$ cat src/rtl/core_mem_pkg.sv
// core_mem_pkg: shared state, grant-owner and width definitions for the memory arbiter
package core_mem_pkg;
  typedef enum logic [1:0] {IDLE, BUSY_IF, BUSY_MA} state_t;
  localparam logic GNT_IF = 1'b0;
  localparam logic GNT_MA = 1'b1;
  localparam int DEF_ADDR_WIDTH = 16;
  localparam int DEF_DATA_WIDTH = 16;
endpackage

$ cat src/rtl/mem_arb_timer.sv
// mem_arb_timer: clearable saturating busy-cycle counter flagging the cycle whose edge reaches the limit
module mem_arb_timer #(
  parameter int TIMEOUT_CYCLES = 255
) (
  input  logic clk,
  input  logic reset,
  input  logic clr,
  input  logic en,
  output logic tc
);
  localparam int W = $clog2(TIMEOUT_CYCLES + 1);
  logic [W-1:0] cnt;
  // count enabled cycles, holding at the limit
  always_ff @(posedge clk or posedge reset) begin
    if (reset) cnt <= '0;
    else if (clr) cnt <= '0;
    else if (en && cnt != W'(TIMEOUT_CYCLES)) cnt <= cnt + W'(1);
  end
  assign tc = en && (cnt == W'(TIMEOUT_CYCLES - 1));
endmodule

$ cat src/rtl/unified_mem_arbiter.sv
// unified_mem_arbiter: shares one single-port memory between fetch and data-access requesters
module unified_mem_arbiter
  import core_mem_pkg::*;
#(
  parameter int ADDR_WIDTH = DEF_ADDR_WIDTH,
  parameter int DATA_WIDTH = DEF_DATA_WIDTH,
  parameter int MAX_MA_STREAK = 4,
  parameter int TIMEOUT_CYCLES = 255
) (
  input  logic                  clk,
  input  logic                  reset,
  input  logic                  if_req,
  input  logic [ADDR_WIDTH-1:0] if_addr,
  output logic                  if_ack,
  output logic [DATA_WIDTH-1:0] if_rdata,
  input  logic                  ma_req,
  input  logic                  ma_we,
  input  logic [ADDR_WIDTH-1:0] ma_addr,
  input  logic [DATA_WIDTH-1:0] ma_wdata,
  output logic                  ma_ack,
  output logic [DATA_WIDTH-1:0] ma_rdata,
  output logic                  mem_req,
  output logic                  mem_we,
  output logic [ADDR_WIDTH-1:0] mem_addr,
  output logic [DATA_WIDTH-1:0] mem_wdata,
  input  logic                  mem_ready,
  input  logic [DATA_WIDTH-1:0] mem_rdata,
  output logic                  stall_if,
  output logic                  stall_ma,
  output logic                  bus_error
);
  localparam int SW = $clog2(MAX_MA_STREAK + 1);
  state_t state;
  logic [SW-1:0] streak;
  logic if_elig, ma_elig, gnt, grant, busy, tc;
  // eligibility masks a requester acked this cycle; MA wins contention until its streak is used up
  always_comb begin
    if_elig = if_req & ~if_ack;
    ma_elig = ma_req & ~ma_ack;
    gnt = (ma_elig & (~if_elig | (streak < SW'(MAX_MA_STREAK)))) ? GNT_MA : GNT_IF;
    grant = (state == IDLE) & (if_elig | ma_elig);
    busy = state != IDLE;
  end
  assign stall_if = if_req & ~if_ack;
  assign stall_ma = ma_req & ~ma_ack;
  mem_arb_timer #(.TIMEOUT_CYCLES(TIMEOUT_CYCLES)) u_timer (
    .clk(clk),
    .reset(reset),
    .clr(~busy),
    .en(busy & ~mem_ready),
    .tc(tc)
  );
  // grant in IDLE, hold the memory port while busy, finish on ready or timeout abort
  always_ff @(posedge clk or posedge reset) begin
    if (reset) begin
      state <= IDLE;
      streak <= '0;
      mem_req <= 1'b0;
      mem_we <= 1'b0;
      mem_addr <= '0;
      mem_wdata <= '0;
      if_ack <= 1'b0;
      ma_ack <= 1'b0;
      if_rdata <= '0;
      ma_rdata <= '0;
      bus_error <= 1'b0;
    end else begin
      if_ack <= 1'b0;
      ma_ack <= 1'b0;
      bus_error <= 1'b0;
      if (grant) begin
        mem_req <= 1'b1;
        mem_addr <= (gnt == GNT_MA) ? ma_addr : if_addr;
        mem_we <= (gnt == GNT_MA) & ma_we;
        mem_wdata <= (gnt == GNT_MA) ? ma_wdata : '0;
        state <= (gnt == GNT_MA) ? BUSY_MA : BUSY_IF;
        streak <= ((gnt == GNT_MA) && if_req) ? ((streak == SW'(MAX_MA_STREAK)) ? streak : streak + SW'(1)) : '0;
      end else if (busy && (mem_ready || tc)) begin
        mem_req <= 1'b0;
        state <= IDLE;
        bus_error <= ~mem_ready;
        if (state == BUSY_IF) begin
          if_ack <= 1'b1;
          if_rdata <= mem_ready ? mem_rdata : '0;
        end else begin
          ma_ack <= 1'b1;
          if (!mem_we) ma_rdata <= mem_ready ? mem_rdata : '0;
        end
      end
    end
  end
endmodule

$ cat config.mk
export PLATFORM = ihp-sg13g2
export DESIGN_NAME = unified_mem_arbiter
export DESIGN_NICKNAME = d
export VERILOG_FILES = /design/src/rtl/core_mem_pkg.sv /design/src/rtl/mem_arb_timer.sv /design/src/rtl/unified_mem_arbiter.sv
export SDC_FILE = /design/constraint.sdc
export NUM_CORES = 1
export LEC_CHECK = 0
export BUFFER_PORTS_ARGS = -buffer_cell sg13g2_buf_2
export CAP_MARGIN = 40
export CORE_AREA = 20 20 156 159
export DETAILED_ROUTE_END_ITERATION = 10
export DIE_AREA = 0 0 176 179
export PLACE_DENSITY_LB_ADDON = 0.3
export SYNTH_ARGS = -nofsm -noshare
export SYNTH_HDL_FRONTEND = slang
export SYNTH_SLANG_ARGS = --single-unit
$ cat constraint.sdc
create_clock -name clk -period 2.4 [get_ports clk]
set_input_delay 0.24 -clock clk [delete_from_list [all_inputs] [get_ports clk]]
set_output_delay 0.24 -clock clk [all_outputs]
set_load 0.02 [all_outputs]
==> summary.md, run 1 <==
| Metric | Value |
|---|---|
| Setup TNS | 0 ns |
| Synth Instances | 327 |
| WS Path Type | register to register |
| Dpl ws | 0.924 ns |
| Min-delay src | if_addr[11] |
| Final ANT Viol Nets | 0 |
| Startpoint Class | register |
| Max-fanout violation count | 1 |
| Avg Inst Size Synth | 19.4 um^2 |
| Count leader, synth | dfrbpq_1 |
| Area occupied by registers | 4020 um^2 |
| Clk pin slew, worst setup/hold paths | 0.03 ns |
| First-pass GRT wire length | 21900 um |
| Sequential area share after synthesis | 63.2% |
| Peak VDD IR | 9.24 mV |
| Worst-margin pin slew | 0.420 ns |
| Ys flop type | dfrbpq_1 |
| Pins Over Slew Limit | 0 |
| Filler Cell Count | 1119 |
| Status | finished, violations left |
| Commonest cells post-synth | dfrbpq_1 (82), and2_1 (39), inv_1 (39) |
| Logic pwr share | 28.1% |
| Buffers on Ports | 140 |
| Starting Density | 34.4% |
| Crit path from | u_timer.cnt[6] |
| Antenna diodes | 0 |
| Psw | 1.40 mW |
| IO Count | 141 |
| Worst path required time | 2.62 ns |
| Ranking of synthesized cells by area | dfrbpq_1 (63%), a21o_1 (7.4%), a22oi_1 (5.8%) |
| Hold_buf cts | 0 |
| Routed vias | 2872 |
| CTS tree | done |
| Share of the synthesized area in the top cell type | 63.2% |
| Die Span Y | 179 um |
| Iteration-0 DRC Markers | 163 |
| Drt first pass iters | 4 |
| Max transition margin | 83.2% |
| Fin crit period | 1.46 ns |
| Total gr overflow | 0 |
| Xor/xnor share of the synthesized area | 0% |
| Fin. Hold Viols | 0 |
| Share of cells above drive strength 1 | 31.9% |
| CP Max Fanout | 8 |
| Drt total wl | 14400 um |
| Failing checks | fanout limit |
| CP endpoint kind | register |
| Clock power share | 17.0% |
| Mux share of post-synthesis cell area | 0.571% |
| CTS root buf | buf_4 |
| FP Rows | 36 |
| CTS Buffer Depth | 2 |
| Setup bufs post-CTS | 0 |
| Multi-input gate area | 1930 um^2 |
| Antenna violations before repair | 0 |
| Wire per inst | 28.0 um |
| Simple-Gate Fraction of Synth Area | 12.2% |
| Post-Syn Area | 6360 um^2 |
| Power Density | 637 nW/um^2 |
| Clk sinks | 82 |
| Sequential power share | 54.9% |
| Critical Path AT | 1.68 ns |
| Worst setup margin | 0.938 ns |
| Die footprint | 31500 um^2 |
| Crit Reg-Reg Startpoint | u_timer.cnt[6] |
| Pleak | 693 nW |
| Max-Cap Viols | 0 |
| Yosys cell types | 27 |
| RSZ-0062 raised after global routing | false |
| Fmax achieved | 684 MHz |
| Synthesized flop and latch total | 82 |
| Final net count | 572 |
| Resized cells post-CTS | 0 |
| Compound-Gate Fraction of Synth Area | 17.5% |
| GRT Overall Usage | 6.32% |
| Dpl cells | 483 |
| Core Area | 18500 um^2 |
| Hold Crit Class | input port to register |
| Drt drc | 0 |
| Die X | 176 um |
| Clock skew | 0.00280 ns |
| Dpl hpwl | 11700 um |
| Num tapcells | 0 |
| Vias in the first global route | 3182 |
| Largest family of logic cells by synthesized area | compound AO/OA/AOI/OAI gates |
| Crit share post-route | 60.9% |
| Placer Congestion | 0.575 |
| Net Sw Frac | 27.0% |
| Vias per inst | 5.59 |
| Hold WS | 0.0777 ns |
| Largest net degree at the start of global routing | 17 |
| Area grow syn2layout | 28.4% |
| CTS H-tree depth | 4 |
| Post-Layout Cell Count | 514 |
| Num CTS Buffers | 17 |
| Yosys warns | 1 |
| Power Internal | 3.79 mW |
| Clock latency on the worst-skew pair | 0.34 ns |
| Post-Syn Nets | 397 |
| Final setup viols | 0 |
| Synth area leader | dfrbpq_1 |
kinds of logic (layout without fill, tap and decap cells):
group | Yosys count | in the layout
AO/OA/AOI/OAI | 101 | 101
buffers and inverters | 59 | 246
flip-flops | 82 | 82
multiplexers | 2 | 2
AND/OR/NAND/NOR | 83 | 83
metrics by stage:
step	util [%]	power, mW	area, um^2
2_1_floorplan	-	3.71	6360
3_3_place_gp	41.6	4.34	7690
3_5_place_dp	41.6	4.37	7690
4_1_cts	44.2	5.26	8160
5_1_grt	44.2	5.48	8160
6_report	44.2	5.20	8160
sequential cells by signal (all words and copies together), names as in the netlist:
register     flops
bus_error        1
if_ack           1
if_rdata        16
ma_ack           1
ma_rdata        16
mem_addr        16
mem_req          1
mem_wdata       16
mem_we           1
state            2
streak           3
u_timer.cnt      8
path summary, 6_finish.rpt:
check	slack, ns	cells after the start	to
hold reg to reg	0.30	2	mem_req
setup reg to reg	0.94	6	ma_rdata[3]
min in group asynchronous	0.24	2	u_timer.cnt[0]
setup / recovery	0.94	6	ma_rdata[3]
hold / removal	0.08	3	mem_addr[11]
max in group asynchronous	1.55	5	if_rdata[13]
power by group through the flow:
stage	clock, mW	combinational [mW]	sequential [mW]
after floorplan	0	0.579	3.13
after global placement	0	1.47	2.87
after detailed placement	0	1.49	2.88
after CTS	0.910	1.49	2.86
after global routing	0.967	1.61	2.90
final	0.885	1.46	2.85
worst max-delay path: stages, from the launching register on:
cell and delay (ns):
dfrbpq_1 0.22, nand4_1 0.29, nor4_2 0.22, o21ai_1 0.18
buf_1 0.14, buf_1 0.15, a21o_1 0.14
placed cells by master (no fill, tap or decap), types with 4 or more instances in the layout:
| master | n |
|---|---|
| buf_2 | 144 |
| dfrbpq_1 | 82 |
| inv_1 | 53 |
| and2_1 | 39 |
| a21o_1 | 37 |
| a22oi_1 | 34 |
| buf_1 | 32 |
| o21ai_1 | 25 |
| buf_8 | 16 |
| nor2b_1 | 7 |
| nor2_1 | 7 |
| nand3_1 | 5 |
| nand2_1 | 5 |
| a21oi_1 | 5 |
| nand2b_1 | 4 |
| nand3b_1 | 4 |
layout make-up:
class                      instances  area share, %
clock inverter                    14          0.934
clock buffer                      17           4.80
multi-input combinational        186           23.6
inverter                          39           2.60
timing repair buffer             176           18.8
sequential                        82           49.2
per-layer routing:
metal | share of wire [%] | wire length, um | track usage (%) | up-vias
Metal4 | 1.2 | 179 | 0 | 0
Metal3 | 44 | 6390 | 10.2 | 32
Metal2 | 54 | 7820 | 15.9 | 1303
Metal1 | - | - | - | 1537
Metal5 | 0 | 0 | 0 | -
(Power assumes the default switching activity.)
==> run 2, diff against run 1 <==
- ABC_AREA: default -> 1
- CORE_AREA: 20 20 156 159 -> 20 20 163 166
- DIE_AREA: 0 0 176 179 -> 0 0 183 186
- clock period: 2.4 -> 1.3 ns (I/O delays scaled with it)
==> summary.md, run 2 <==
| Metric | Value |
|---|---|
| Worst-margin pin slew | 0.250 ns (-0.170 ns) |
| Metal3 Wirelength | 8390 um (+31%) |
| Core Area | 19900 um^2 (+7.9%) |
| Fmax achieved | 826 MHz (+21%) |
| Placer Congestion | 0.605 (+5.3%) |
| Antenna violations before repair | 0 (unchanged) |
| Logic pwr share | 27.4% (-0.7 points) |
| Startpoint Class | register |
| Ys flop type | dfrbpq_1 |
| IO Count | 141 (unchanged) |
| Drt first pass iters | 4 (unchanged) |
| Num CTS Buffers | 17 (unchanged) |
| Share of cells above drive strength 1 | 35.1% (+3.2 points) |
| Max-Cap Viols | 0 (unchanged) |
| Pleak | 726 nW (+4.7%) |
| WS Path Type | register to register |
| Clock power share | 24.7% (+7.7 points) |
| Fin crit period | 1.21 ns (-0.251 ns) |
| Critical Path AT | 1.38 ns (-0.30 ns) |
| Final setup viols | 0 (unchanged) |
| Avg Inst Size Synth | 17.3 um^2 (-11%) |
| Share of the synthesized area in the top cell type | 57.6% (-5.6 points) |
| Clk pin slew, worst setup/hold paths | 0.03 ns (about the same) |
| Sequential power share | 47.9% (-7.0 points) |
| Synth Instances | 404 (+24%) |
| FP Rows | 37 (+2.8%) |
| First-pass GRT wire length | 24100 um (+9.8%) |
| Die Span Y | 186 um (+3.9%) |
| Die X | 183 um (+4.0%) |
| Buffers on Ports | 140 (unchanged) |
| Psw | 3.07 mW (+120%) |
| Clock latency on the worst-skew pair | 0.29 ns (-0.05 ns) |
| Post-Layout Cell Count | 621 (+21%) |
| Vias in the first global route | 3685 (+16%) |
| Hold Crit Class | input port to register |
| Area grow syn2layout | 34.5% |
| Most common cell after layout, fill and taps aside | buf_2 |
| Synth area leader | dfrbpq_1 |
| Count leader, synth | nand2_1 |
| Antenna diodes | 0 (unchanged) |
| Wire per inst | 25.6 um (-8.5%) |
| Largest net degree at the start of global routing | 17 (unchanged) |
| GRT Overall Usage | 6.34% (+0.015 points) |
| Routed vias | 3311 (+15%) |
| Crit share post-route | 93.2% (+32 points) |
| Power Density | 1160 nW/um^2 (+83%) |
| Final ANT Viol Nets | 0 (unchanged) |
| Clock skew | 0.00543 ns (+0.00263 ns) |
| Power Internal | 7.86 mW (+110%) |
| Vias per inst | 5.33 (-4.6%) |
| CTS H-tree depth | 4 (unchanged) |
| Starting Density | 35.0% (+0.61 points) |
| CTS tree | done |
| Clk sinks | 82 (unchanged) |
| Dpl cells | 568 (+18%) |
| Max-fanout violation count | 1 (unchanged) |
| Peak VDD IR | 55.8 mV (+500%) |
| Dpl hpwl | 12900 um (+9.9%) |
| CTS Buffer Depth | 2 (unchanged) |
| Yosys cell types | 24 (-11%) |
| Fin. Hold Viols | 0 (unchanged) |
| Metal4 WL | 145 um (-19%) |
| Num tapcells | 0 (unchanged) |
| Net Sw Frac | 28.1% (+1.1 points) |
| Drt drc | 0 (unchanged) |
| Total gr overflow | 0 (unchanged) |
| Pins Over Slew Limit | 0 (unchanged) |
| Failing checks | fanout limit |
| Dpl ws | 0.0965 ns (-0.827 ns) |
| Most frequent cells in the layout | buf_2 (145), nand2_1 (106), dfrbpq_1 (82) |
| Final net count | 679 (+19%) |
| Metal2 wire length | 7370 um (-5.7%) |
| Ranking of synthesized cells by area | dfrbpq_1 (58%), nand2_1 (11%), nand2_2 (6.2%) |
| Drt total wl | 15900 um (+11%) |
| Yosys warns | 1 (unchanged) |
| CP endpoint kind | register |
| Worst path required time | 1.47 ns (-1.15 ns) |
| Status | finished, violations left |
| Max transition margin | 90.0% (+6.8 points) |
| Total power | 10.9 mW (+110%) |
| CTS root buf | buf_8 |
| Filler Cell Count | 1174 (+4.9%) |
| Worst setup margin | 0.0888 ns (-0.849 ns) |
| Post-Syn Area | 6980 um^2 (+9.8%) |
| Die footprint | 34000 um^2 (+8.0%) |
| Sequential area share after synthesis | 57.6% (-5.6 points) |
| Post-Syn Nets | 474 (+19%) |
| Iteration-0 DRC Markers | 121 (-26%) |
| Commonest cells post-synth | nand2_1 (106), dfrbpq_1 (82), nand2_2 (40) |
| Synthesized flop and latch total | 82 (unchanged) |
| CP Max Fanout | 7 (-1) |
==> run 2: power groups by stage <==
| stage | Clock [mW] | Sequential (mW) | Combinational, mW |
|---|---|---|---|
| floorplan | 0 | 5.71 | 1.43 |
| finish | 2.70 | 5.24 | 2.99 |
| global route | 2.85 | 5.34 | 3.30 |
| CTS | 2.76 | 5.25 | 3.04 |
| detailed placement | 0 | 5.27 | 3.01 |
| global placement | 0 | 5.28 | 2.96 |
==> run 2: cell families after synthesis <==
logic type	Yosys count	synth area share [%]
buffers and inverters	63	8.81
flip-flops	82	57.6
XOR/XNOR	6	1.25
AND/OR/NAND/NOR	213	26.9
AO/OA/AOI/OAI	40	5.48
==> run 2: final timing paths <==
kind                           startpoint              to  slack [ns]  cells past startpoint
setup / recovery           u_timer.cnt[1]  u_timer.cnt[4]        0.09                      8
hold / removal                ma_wdata[6]    mem_wdata[6]        0.02                      3
setup reg to reg           u_timer.cnt[1]  u_timer.cnt[4]        0.09                      8
hold reg to reg              ma_rdata[10]    ma_rdata[10]        0.29                      2
max in group asynchronous           reset    mem_wdata[7]        0.73                      4
min in group asynchronous           reset     mem_addr[7]        0.12                      2
==> run 2: cell type report <==
type,count,area [um^2],share of cell area (%)
clock buffers,17,749,7.98
clock inverters,14,76.2,0.812
inverters,42,249,2.65
multi-input cells,259,2350,25.0
flip-flops and latches,82,4020,42.8
repair buffers,207,1950,20.8
==> run 2: critical path, stage by stage (launching register included) <==
cell and delay, ns:
dfrbpq_1 0.23, nand2_1 0.12, nor2_2 0.13, inv_1 0.07, nor2_2 0.09, a21oi_2 0.14
nor2_2 0.16, nand2_1 0.10, nand2_1 0.05
==> run 2: per-layer routing <==
layer / up-vias / share of wire, % / global-route usage, %
Metal5: - / 0 / 0
Metal4: 0 / 0.91 / 0
Metal3: 32 / 53 / 11.6
Metal2: 1472 / 46 / 13.9
Metal1: 1807 / - / -
==> run 2: stage by stage <==
stage          cell area (um^2)  TNS [ns]  hold slack [ns]  utilization (%)
4_1_cts                    9320         0         0.000283             46.7
6_report                   9390         0           0.0159             47.1
3_3_place_gp               8250         0            0.277             41.4
5_1_grt                    9390   -0.0123          0.00251             47.1
2_1_floorplan              6980         0            0.229                -
3_5_place_dp               8250         0            0.279             41.4
==> run 2: what timing repair did <==
item,4_1_cts,5_1_grt
setup buffers,0,5
endpoints found under the hold margin,15,2
setup endpoints to repair,0,8
hold buffers,15,2
gates resized for setup,0,1
